==> config.mk <==
export PLATFORM = asap7
export DESIGN_NAME = trng_collector
export DESIGN_NICKNAME = d
export VERILOG_FILES = /design/src/rtl/trng_collector.sv
export SDC_FILE = /design/constraint.sdc
export NUM_CORES = 1
export LEC_CHECK = 0
export ABC_AREA = 1
export BUFFER_PORTS_ARGS = -buffer_cell BUFx2_ASAP7_75t_R
export CAP_MARGIN = 20
export CORE_ASPECT_RATIO = 1.2
export CORE_UTILIZATION = 56
export CORNER = WC
export CTS_BUF_LIST = BUFx4_ASAP7_75t_R
export CTS_CLUSTER_DIAMETER = 20
export DETAILED_ROUTE_END_ITERATION = 16
export GPL_TIMING_DRIVEN = 0
export PLACE_DENSITY = 0.77
export SLEW_MARGIN = 20
export SYNTH_ARGS = -nofsm -noshare
export SYNTH_HDL_FRONTEND = slang
export SYNTH_SLANG_ARGS = --single-unit
export TNS_END_PERCENT = 5
==> constraint.sdc <==
# times in ps, capacitances in fF
create_clock -name clk -period 1040 [get_ports clk]
set_clock_uncertainty 20 [all_clocks]
set_input_delay 208 -clock clk [delete_from_list [all_inputs] [get_ports clk]]
set_output_delay 208 -clock clk [all_outputs]
set_load 1 [all_outputs]
==> src/rtl/trng_collector.sv <==
// trng_collector: ring-oscillator sampler with warm-up, health test and word packer.
// Define TRNG_VON_NEUMANN_EN to debias tick samples before packing.
module trng_collector #(
  parameter int WIDTH      = 32,
  parameter int SAMPLE_DIV = 4,
  parameter int WARMUP     = 64,
  parameter int REP_LIMIT  = 16
) (
  input  logic             clk,
  input  logic             rst_n,
  input  logic             enable,
  input  logic             raw_in,
  output logic             trng_en,
  output logic [WIDTH-1:0] data_o,
  output logic             valid_o,
  input  logic             ready_i,
  output logic             health_fail_o
);

  localparam int DW = (SAMPLE_DIV > 1) ? $clog2(SAMPLE_DIV) : 1;
  localparam int WW = (WARMUP > 1) ? $clog2(WARMUP) : 1;
  localparam int RW = $clog2(REP_LIMIT + 1);
  localparam int BW = $clog2(WIDTH);

  typedef enum logic [2:0] {
    S_IDLE, S_WARM, S_COLL, S_FULL, S_FAIL
  } state_t;

  state_t            state;
  logic [1:0]        sync;
  logic [DW-1:0]     div_cnt;
  logic [WW-1:0]     warm_cnt;
  logic [RW-1:0]     rep_cnt;
  logic [RW-1:0]     rep_nxt;
  logic [BW-1:0]     bit_cnt;
  logic [WIDTH-2:0]  shreg;
  logic [WIDTH-1:0]  word_nxt;
  logic              prev;
  logic              sample;
  logic              tick;
  logic              trip;
  logic              acc;
  logic              acc_bit;

  assign sample = sync[1];
  assign tick = (state == S_WARM || state == S_COLL)
             && (div_cnt == DW'(SAMPLE_DIV - 1));

  // rep_cnt == 0 marks "no sample seen since WARMUP entry"
  always_comb begin
    rep_nxt = RW'(1);
    if (rep_cnt != '0 && sample == prev) rep_nxt = rep_cnt + 1'b1;
  end

  assign trip = tick && (rep_nxt == RW'(REP_LIMIT));
  assign word_nxt = {shreg, acc_bit};

`ifdef TRNG_VON_NEUMANN_EN
  logic pair_ph;
  logic pair_bit;

  assign acc = tick && state == S_COLL && pair_ph && (pair_bit != sample);
  assign acc_bit = pair_bit;

  always_ff @(posedge clk) begin
    if (!rst_n || state != S_COLL) begin
      pair_ph  <= 1'b0;
      pair_bit <= 1'b0;
    end else if (tick) begin
      pair_ph <= ~pair_ph;
      if (!pair_ph) pair_bit <= sample;
    end
  end
`else
  assign acc = tick && state == S_COLL;
  assign acc_bit = sample;
`endif

  always_ff @(posedge clk) begin
    if (!rst_n) begin
      state         <= S_IDLE;
      sync          <= '0;
      div_cnt       <= '0;
      warm_cnt      <= '0;
      rep_cnt       <= '0;
      bit_cnt       <= '0;
      shreg         <= '0;
      prev          <= 1'b0;
      trng_en       <= 1'b0;
      data_o        <= '0;
      valid_o       <= 1'b0;
      health_fail_o <= 1'b0;
    end else begin
      sync <= {sync[0], raw_in};
      if (!enable) begin
        state         <= S_IDLE;
        div_cnt       <= '0;
        warm_cnt      <= '0;
        rep_cnt       <= '0;
        bit_cnt       <= '0;
        shreg         <= '0;
        prev          <= 1'b0;
        trng_en       <= 1'b0;
        valid_o       <= 1'b0;
        health_fail_o <= 1'b0;
      end else begin
        unique case (state)
          S_IDLE: begin
            state   <= (WARMUP == 0) ? S_COLL : S_WARM;
            trng_en <= 1'b1;
            div_cnt <= '0;
          end
          S_WARM, S_COLL: begin
            div_cnt <= tick ? '0 : div_cnt + 1'b1;
            if (tick) begin
              rep_cnt <= rep_nxt;
              prev    <= sample;
            end
            // a trip wins over word completion on the same tick
            if (trip) begin
              state         <= S_FAIL;
              trng_en       <= 1'b0;
              health_fail_o <= 1'b1;
            end else if (tick && state == S_WARM) begin
              if (warm_cnt == WW'(WARMUP - 1)) state <= S_COLL;
              else warm_cnt <= warm_cnt + 1'b1;
            end else if (acc) begin
              shreg <= word_nxt[WIDTH-2:0];
              if (bit_cnt == BW'(WIDTH - 1)) begin
                data_o  <= word_nxt;
                valid_o <= 1'b1;
                bit_cnt <= '0;
                state   <= S_FULL;
              end else begin
                bit_cnt <= bit_cnt + 1'b1;
              end
            end
          end
          S_FULL: begin
            div_cnt <= '0;
            if (ready_i) begin
              valid_o <= 1'b0;
              state   <= S_COLL;
            end
          end
          S_FAIL: begin
            trng_en <= 1'b0;
            valid_o <= 1'b0;
          end
          default: state <= S_IDLE;
        endcase
      end
    end
  end

endmodule

==> metrics.md, run 1 <==
| Metric | Value |
|---|---|
| Worst VDD drop | `between 0.0006 and 0.0007 V` |
| Total CTS buffers | `9` |
| Reg-to-Reg Start | `rep_cnt[0]` |
| Area growth syn-to-layout | `10.09%` |
| Total gr overflow | `0` |
| Pin count of the biggest net entering global routing | `14` |
| HP Class | `flip-flop to flip-flop` |
| GRT Total Usage | `0.07628` |
| Slew headroom | `0.6400` |
| Starting Density | `0.5690` |
| Synth Warn # | `1` |
| Wire per inst | `about 1.5 um` |
| Vias in the first global route | `3,946` |
| Max cap viols | `0` |
| Worst Setup SP | `rep_cnt[0]` |
| Root buffer cell | `BUFx4` |
| Ant. Diodes | `0` |
| Min Tclk post-route | `589.9 ps` |
| CTS hold repair buffers | `0` |
| H-tree depth | `3` |
| Layout Nets | `around 560` |
| Worst-path fanout max | `10` |
| Critical path data arrival time | `between 600 and 700 ps` |
| M3 WL post-DR | `~490 um` |
| Max-slew violation count | `0` |
| Worst path required time | `roughly 1100 ps` |
| Ports | `40` |
| Design area | `roughly 74 um^2` |
| Post-cts sizing count | `0` |
| Starting DRT DRC Count | `34` |
| Worst-Margin Slew | `between 100 and 150 ps` |
| Async SR Flop Fraction | `0` |
| DP Area | `between 70 and 80 um^2` |
| First-pass GRT wire length | `approximately 1700 um` |
| Status | `finished clean` |
| # port buffers | `39` |
| Hold path depth | `1` |
| Skew-Pair Late Insertion Delay | `approximately 94 ps` |
| DRC errors left | `0` |
| Via Count | `4,040` |
| Sequential fraction of the synthesis area | `0.3907` |
| TritonCTS clock tree | `built` |
| Core area | `approximately 120 um^2` |
| Power Dens Cells | `approximately 1800 mW/mm^2` |
| Drt pass-1 iters | `2` |
| Crit path to | `data_o[28]` |
| Die Wd | `about 12 um` |
| Remaining antenna violation count | `0` |
| R2R depth | `11` |
| Reg2reg end | `data_o[28]` |
| Fin Setup TNS | `0 ps` |
| Syn avg cell area | `around 0.13 um^2` |
| Clock Tree Buf Depth | `2` |
| CP endpoint kind | `flip-flop` |
| Row count | `44` |
| Post-CTS setup buffers | `0` |
| Flops & latches, synth | `90` |
| Fmax achieved | `1695 MHz` |
| Lkg Pwr | `approximately 840 nW` |
| Top FF cell, synth | `DFFHQNx1` |
| Gate Count Post-Synth | `a little over 500` |
| Fin crit share | `0.5672` |
| Final Hold Viols | `0` |
| Post-DP HPWL | `between 700 and 800 um` |
| Die height | `about 14 um` |
| Syn nets | `509` |
| RSZ-0062 raised after global routing | `false` |
| Via density | `6.254` |
| DR WL M4 | `about 50 um` |
| Wl on M2 | `400 um` |
| CP Launch Type | `flip-flop` |
| Placer congestion estimate | `approximately 0.52` |
| Reg clk slew, reported paths | `~38 ps` |
| Flop-to-flop setup slack | `between 400 and 500 ps` |
| Yosys cell types | `25` |
| CTS sink cnt | `90` |
| Synth Cell Area | `around 67 um^2` |
| WL final | `between 900 and 1000 um` |
| Finish-stage setup viols | `0` |
| Die area | `167.9 um^2` |
| Share of layout cells above drive strength 1 | `0.2043` |
| Crit path kind | `flip-flop to flip-flop` |
==> final cells by class <==
| type | instances | area (um^2) |
|---|---|---|
| multi-input cells | 287 | 34.15 |
| inverters | 97 | 4.272 |
| repair buffers | 39 | 2.843 |
| well taps | 88 | 2.566 |
| clock inverters | 4 | 0.2479 |
| plain buffers | 30 | 2.508 |
| clock buffers | 11 | 1.123 |
| fillers | 637 | 44.09 |
| flip-flops and latches | 90 | 26.24 |
==> flip-flops by register name, summed over array words and instances, names as in the netlist <==
signal	cells
data_o	32
shreg	31
warm_cnt	6
bit_cnt	5
rep_cnt	5
state	3
div_cnt	2
sync	2
health_fail_o	1
prev	1
trng_en	1
valid_o	1
==> cells in the final DEF (no fill, tap or decap) <==
cell type,count
NOR2x1,56
BUFx6f,2
OAI21x1,41
AO21x1,8
AO221x1,1
BUFx2,55
XOR2x2,3
OR3x1,3
NAND3x1,37
BUFx4,11
AOI21x1,50
OA211x2,2
DFFHQNx1,90
INVx1,95
INVx2,5
AND3x1,7
NOR3x1,1
AOI211x1,34
NAND2x1,20
INVx3,1
AND4x1,1
OA21x2,11
OR2x2,1
XNOR2x2,1
NOR2x2,1
BUFx3,12
AND2x2,9
==> where the power goes <==
| group | switching [mW] | internal, mW | leakage, nW | total (mW) |
|---|---|---|---|---|
| Sequential | 0.000339 | 0.0806 | 226 | 0.0812 |
| Clock | 0.0253 | 0.0158 | 21.3 | 0.0411 |
| Combinational | 0.00766 | 0.00294 | 595 | 0.0112 |
==> per-stage QoR <==
stage               instances  worst slack, ps  utilization  power, mW  hold WS (ps)
floorplan                 504            511.1            -    0.09426         51.70
global placement          631            463.0       0.6149    0.09577         51.78
detailed placement        631            457.3       0.6149    0.09584         53.67
CTS                       646            450.3       0.6265     0.1343         53.54
global route              646            425.1       0.6265     0.1369         56.81
finish                    646            450.1       0.6265     0.1335         52.51
==> worst min-delay path by stage <==
stage,startpoint,to,slack (ps)
2_1_floorplan,sync[0],sync[1],52
3_3_place_gp,sync[0],sync[1],52
3_5_place_dp,sync[0],sync[1],54
4_1_cts,sync[0],sync[1],54
5_1_grt,sync[0],sync[1],57
6_report,sync[0],sync[1],53
==> per-layer routing <==
| metal | part of all wire | global-route usage | vias to the layer above |
|---|---|---|---|
| M6 | 0 | 0 | 0 |
| M5 | 0.031 | 0.03231 | 0 |
| M4 | 0.051 | 0.01655 | 32 |
| M2 | 0.41 | 0.1669 | 2152 |
| M1 | - | - | 1722 |
| M3 | 0.51 | 0.1551 | 134 |
| M7 | 0 | 0 | - |
==> cell families (layout without fill, tap and decap cells) <==
family / after synthesis / in the layout / share of synthesized area
AO/OA/AOI/OAI: 147 / 147 / 0.2794
XOR/XNOR: 4 / 4 / 0.009551
buffers and inverters: 127 / 181 / 0.1009
flip-flops: 90 / 90 / 0.3907
AND/OR/NAND/NOR: 136 / 136 / 0.2194
==> critical path: stages, from the launching register on <==
cell and delay, ps:
DFFHQNx1 109, AND2x2 54, INVx1 20, OAI21x1 33, AOI21x1 57, INVx2 28, OAI21x1 52, NOR2x2 52
INVx2 37, BUFx3 55, OAI21x1 24, AOI21x1 20
==> synthesized netlist by cell type (3+ instances only) <==
library cell  count  area (um^2)
INVx1            95        4.155
DFFHQNx1         90        26.24
AOI21x1          50        5.832
AOI211x1         34        5.949
NAND3x1          37        5.934
BUFx3            12        1.050
NAND2x1          20        1.750
NOR2x1           56        4.899
XOR2x2            3       0.4811
AO21x1            8       0.6998
BUFx2            16        1.166
OR3x1             3       0.2624
AND2x2            9       0.7873
AND3x1            7       0.6124
OA21x2           11        1.123
OAI21x1          41        4.782
No activity file was read; power rests on OpenSTA's default activity.
==> run 2, diff against run 1 <==
==> constraint.sdc (replaced) <==
# times in ps, capacitances in fF
create_clock -name clk -period 553 [get_ports clk]
set_clock_uncertainty 20 [all_clocks]
set_input_delay 110.6 -clock clk [delete_from_list [all_inputs] [get_ports clk]]
set_output_delay 110.6 -clock clk [all_outputs]
set_load 1 [all_outputs]
==> run 2 against run 1 <==
  * Core utilization is 1.2 points higher
  * Maximum frequency is 10% higher
  * Clock power is 88% higher
  * Count of clock-buffer cells in the layout stayed put
  * First-iteration DRC count is 12% higher
==> metrics.md, run 2 (synthesis results as in run 1) <==
| Metric | Value |
|---|---|
| Pin count of the biggest net entering global routing | `14` |
| CP endpoint kind | `flip-flop` |
| Worst slack, placed | `-29.68 ps` |
| CTS hold repair buffers | `0` |
| Clock Tree Buf Depth | `2` |
| Finish-stage setup viols | `0` |
| WHS | `22.00 ps` |
| Via Count | `4,082` |
| Total power draw | `roughly 0.25 mW` |
| Die area | `~170 um^2` |
| Row count | `44` |
| Most frequent cells in the layout | `94 x INVx1, 90 x DFFHQNx1, 62 x BUFx2, 56 x NOR2x1, 50 x AOI21x1` |
| First-pass GRT wire length | `1737 um` |
| WL final | `about 1000 um` |
| Critical path depth in cells | `11` |
| Worst-path fanout max | `10` |
| Largest reg by FF count | `data_o` |
| Remaining antenna violation count | `0` |
| Max reg flops | `32` |
| Die Wd | `around 12 um` |
| Drt pass-1 iters | `3` |
| Core area | `approximately 120 um^2` |
| WP buf/inv | `3` |
| Setup ws final | `around 17 ps` |
| Post-DP HPWL | `roughly 760 um` |
| Starting Density | `0.5690` |
| GRT Total Usage | `0.07799` |
| Total gr overflow | `0` |
| Slew headroom | `0.6334` |
| Final Hold Viols | `0` |
| Worst path required time | `between 600 and 700 ps` |
| Max-slew violation count | `0` |
| Root buffer cell | `BUFx4` |
| Critical path data arrival time | `591 ps` |
| Hold path depth | `2` |
| Die height | `approximately 14 um` |
| Reg clk slew, reported paths | `between 30 and 40 ps` |
| # port buffers | `39` |
| Fmax achieved | `1865 MHz` |
| Ports | `40` |
| Share of layout cells above drive strength 1 | `0.2273` |
| DRC errors left | `0` |
| # placed instances | `~630` |
| Crit path kind | `flip-flop to flip-flop` |
| CP peak stage delay | `~95 ps` |
| Layout Nets | `~570` |
| Skew-Pair Late Insertion Delay | `between 90 and 100 ps` |
| Number of fill cells | `between 600 and 700` |
| Fin crit share | `0.9698` |
| H-tree depth | `3` |
| Via density | `6.185` |
| Fin cells | `660` |
| Fin Setup TNS | `0 ps` |
| Critical Path, Cell by Cell | `BUFx2 -> XOR2x2 -> AOI21x1 -> OAI21x1 -> NAND2x1 -> OAI21x1 -> NOR2x1 -> BUFx6f -> BUFx6f -> AOI21x1 -> OA21x2` |
| Placer congestion estimate | `~0.52` |
| Min Tclk post-route | `between 500 and 600 ps` |
| HP Class | `primary input to flip-flop` |
| CP Launch Type | `flip-flop` |
| Worst-Margin Slew | `about 120 ps` |
| Worst VDD drop | `around 0.0013 V` |
| Total CTS buffers | `9` |
| Ant. Diodes | `0` |
| Max cap viols | `0` |
| Wire per inst | `~1.5 um` |
| Slowest CP cell | `DFFHQNx1` |
| Power Dens Cells | `between 3000 and 4000 mW/mm^2` |
| Cell family with most CP delay | `compound AO/OA/AOI/OAI gates` |
| CTS sink cnt | `90` |
| Starting DRT DRC Count | `38` |
| Area growth syn-to-layout | `12.24%` |
| Status | `finished clean` |
| TritonCTS clock tree | `built` |
| R2R depth | `11` |
| Vias in the first global route | `around 4,000` |
| Top flop regs | `data_o x32, shreg x31, warm_cnt x6` |
| Most common cell after layout, fill and taps aside | `INVx1` |
| Lkg Pwr | `around 900 nW` |
| RSZ-0062 raised after global routing | `true` |
run 2: cell count changes in the layout (fill, tap and decap cells not counted), sizes merged:
cell / delta
BUF: +14
run 2: through the flow:
step	area (um^2)	utilization
floorplan	67.17	-
global placement	72.58	0.6149
detailed placement	72.58	0.6149
CTS	74.88	0.6344
global route	75.39	0.6387
finish	75.39	0.6387
run 2: where the power goes:
part | internal, mW | total (mW) | switching [mW]
Sequential | 0.152 | 0.152 | 0.000563
Combinational | 0.00639 | 0.0219 | 0.0148
Clock | 0.0297 | 0.0774 | 0.0477
Total | 0.188 | 0.252 | 0.0631
run 2: final timing paths:
kind,end,slack [ps],startpoint
max,bit_cnt[1],17,sync[1]
min,sync[0],22,raw_in
max reg2reg,bit_cnt[1],17,sync[1]
min reg2reg,sync[1],52,sync[0]
run 2: repair_timing:
item                                    CTS  global route
endpoints found under the setup margin   63            60
pin swaps                                 1             2
setup buffers                             8             6
gates resized for setup                   5             0
run 2: cell type report:
class,count,area (um^2),area share
flip-flops and latches,90,26.24,0.3481
inverters,97,4.287,0.05686
clock inverters,4,0.2479,0.003288
well taps,88,2.566,0.03404
repair buffers,53,4.097,0.05434
multi-input cells,287,34.28,0.4547
plain buffers,30,2.552,0.03384
clock buffers,11,1.123,0.01489
run 2: routing by layer:
layer,wire length (um),vias to the layer above,part of all wire,global-route usage
M1,-,1749,-,-
M2,403,2180,0.40,0.1699
M3,520,122,0.52,0.1600
M4,46,31,0.046,0.01655
M5,31,0,0.031,0.03231
M6,0,0,0,0
M7,0,-,0,0
==> run 3, diff against run 2 <==
--- a/config.mk
+++ b/config.mk
@@ -9,13 +9,12 @@
 export BUFFER_PORTS_ARGS = -buffer_cell BUFx2_ASAP7_75t_R
 export CAP_MARGIN = 20
 export CORE_ASPECT_RATIO = 1.2
-export CORE_UTILIZATION = 56
+export CORE_UTILIZATION = 40
 export CORNER = WC
 export CTS_BUF_LIST = BUFx4_ASAP7_75t_R
 export CTS_CLUSTER_DIAMETER = 20
 export DETAILED_ROUTE_END_ITERATION = 16
 export GPL_TIMING_DRIVEN = 0
-export PLACE_DENSITY = 0.77
 export SLEW_MARGIN = 20
 export SYNTH_ARGS = -nofsm -noshare
 export SYNTH_HDL_FRONTEND = slang
==> run 3 against run 2 <==
  * Core utilization decreased by 17 points
  * Register-to-register slack gained 5 ps
  * Combinational power hardly changed
  * Sequential power about the same
  * Flip-flop and latch count unchanged
  * Cell count is 3.8% higher
  * First-iteration DRC count grew 47%
  * Critical path type unchanged
  * Count of clock-buffer cells in the layout rose by 1
==> metrics.md, run 3 (synthesis results as in run 1) <==
| Metric | Value |
|---|---|
| Max-slew violation count | `0` |
| Switching part of the total | `0.2503` |
| Placer congestion estimate | `just over 0.5` |
| WL final | `~1100 um` |
| Drt pass-1 iters | `3` |
| Total CTS buffers | `9` |
| Ports | `40` |
| TritonCTS clock tree | `built` |
| Reg clk slew, reported paths | `39 ps` |
| Die area | `224.0 um^2` |
| Power Dens Cells | `3319 mW/mm^2` |
| # placed instances | `between 600 and 700` |
| # port buffers | `39` |
| Worst VDD drop | `~0.0012 V` |
| CTS sink cnt | `90` |
| Most frequent CP cell | `NOR2x1` |
| Slowest CP cell | `DFFHQNx1` |
| Hold Path End | `sync[0]` |
| Fin crit share | `0.9616` |
| Area of the multi-input gates | `roughly 34 um^2` |
| Area growth syn-to-layout | `14.11%` |
| CP Launch Type | `flip-flop` |
| Lkg Pwr | `~900 nW` |
| Root buffer cell | `BUFx4` |
| Worst path required time | `just over 600 ps` |
| Fmax achieved | `1880 MHz` |
| Critical path data arrival time | `585 ps` |
| Fin Setup TNS | `0 ps` |
| Vias in the first global route | `4,060` |
| First-pass GRT wire length | `roughly 1800 um` |
| Psw | `approximately 0.064 mW` |
| Ant. Diodes | `0` |
| CTS hold repair buffers | `0` |
| Worst-Margin Slew | `about 120 ps` |
| Clock power frac | `0.317` |
| Finish-stage setup viols | `0` |
| R2R depth | `12` |
| DRC errors left | `0` |
| Slew headroom | `0.6167` |
| Via density | `5.904` |
| Internal | `0.1898 mW` |
| Hold path depth | `2` |
| Flop-to-flop setup slack | `between 20 and 25 ps` |
| Most common cell after layout, fill and taps aside | `INVx1` |
| Fin cells | `685` |
| Max cap viols | `0` |
| Core area | `about 170 um^2` |
| Via Count | `roughly 4,000` |
| Final Hold Viols | `0` |
| H-tree depth | `3` |
| Fin util | `0.4637` |
| Most frequent cells in the layout | `94 x INVx1, 90 x DFFHQNx1, 67 x BUFx2, 56 x NOR2x1, 50 x AOI21x1` |
| Combinational fraction of design power | `0.085` |
| Hold path startpoint | `raw_in` |
| Reg2reg end | `bit_cnt[1]` |
| Die Wd | `around 14 um` |
| Clock Tree Buf Depth | `2` |
| Share of layout cells above drive strength 1 | `0.2392` |
| Total power draw | `around 0.25 mW` |
| Cell family with most CP delay | `simple AND/OR/NAND/NOR gates` |
| Number of fill cells | `849` |
| Flop pwr share | `0.599` |
| Pin count of the biggest net entering global routing | `14` |
| CP peak stage delay | `~90 ps` |
| Die height | `16.20 um` |
| Total gr overflow | `0` |
| CP endpoint kind | `flip-flop` |
| Crit path kind | `flip-flop to flip-flop` |
| Worst-path fanout max | `10` |
| Wire per inst | `1.566 um` |
| Row count | `52` |
| Top flop regs | `data_o x32, shreg x31, warm_cnt x6` |
| Layout Nets | `582` |
| Starting Density | `0.4064` |
| FF/Latch Area | `around 26 um^2` |
| WP buf/inv | `3` |
| Post-DP HPWL | `807.7 um` |
| Skew-Pair Late Insertion Delay | `between 90 and 100 ps` |
| HP Class | `primary input to flip-flop` |
| Remaining antenna violation count | `0` |
| Min Tclk post-route | `between 500 and 600 ps` |
| Starting DRT DRC Count | `56` |
| Largest reg by FF count | `data_o` |
| Critical Path, Cell by Cell | `BUFx2 -> NOR2x1 -> NAND2x1 -> NOR2x1 -> OAI21x1 -> NAND2x1 -> OAI21x1 -> NOR2x1 -> BUFx6f -> BUFx6f -> AOI21x1 -> OA21x2` |
| Status | `finished clean` |
| Reg-to-Reg Start | `rep_cnt[0]` |
| Max reg flops | `32` |
| GRT Total Usage | `0.06306` |
## run 3: layout make-up
cell class | instances | share of cell area
Multi-Input combinational cell | 287 | 0.4472
Inverter | 97 | 0.05593
Tap cell | 104 | 0.03957
Buffer | 30 | 0.03348
Sequential cell | 90 | 0.3424
Clock buffer | 12 | 0.01598
Timing Repair Buffer | 62 | 0.06258
Clock inverter | 3 | 0.002853
## run 3: through the flow
stage	hold WS (ps)	instance area (um^2)	setup WS, ps
floorplan	51.70	67.17	24.10
global placement	52.07	73.05	-33.87
detailed placement	53.05	73.05	-33.73
CTS	17.19	75.51	0.8856
global route	11.24	76.65	-1.865
finish	21.15	76.65	21.22
## run 3: power by group through the flow
| stage | clock [mW] | combinational, mW | sequential (mW) |
|---|---|---|---|
| finish | 0.0805 | 0.0216 | 0.152 |
| global route | 0.0873 | 0.0229 | 0.152 |
| CTS | 0.0831 | 0.0216 | 0.152 |
| detailed placement | 0 | 0.0209 | 0.159 |
| global placement | 0 | 0.0208 | 0.159 |
| floorplan | 0 | 0.0179 | 0.159 |
## run 3: repair_timing
| action | in CTS | in global routing |
|---|---|---|
| gates cloned | 0 | 0 |
| setup buffers | 10 | 13 |
| endpoints found under the setup margin | 63 | 61 |
| pin swaps | 2 | 3 |
| resized for setup | 5 | 2 |
| hold endpoints to repair | 0 | 0 |
## run 3: how the worst max path moves through the flow
stage / start / end / cells after the start
finish: rep_cnt[0] / bit_cnt[1] / 12
global route: rep_cnt[0] / bit_cnt[1] / 12
CTS: rep_cnt[0] / bit_cnt[1] / 12
floorplan: rep_cnt[0] / bit_cnt[1] / 11
global placement: rep_cnt[2] / data_o[0] / 11
detailed placement: rep_cnt[2] / data_o[27] / 11
## run 3: layer usage
layer / global-route usage / up-vias / routed length, um
M3: 0.1271 / 86 / 539
M7: 0 / - / 0
M4: 0.01513 / 27 / 40
M2: 0.1399 / 2164 / 460
M5: 0.02497 / 0 / 32
M1: - / 1767 / -
M6: 0 / 0 / 0
## run 3: worst reg2reg max path: stages (launching register included)
cell and delay, ps:
DFFHQNx1 90, BUFx2 41, NOR2x1 27, NAND2x1 35, NOR2x1 24, OAI21x1 26, NAND2x1 25, OAI21x1 43
NOR2x1 46, BUFx6f 42, BUFx6f 37, AOI21x1 20, OA21x2 36
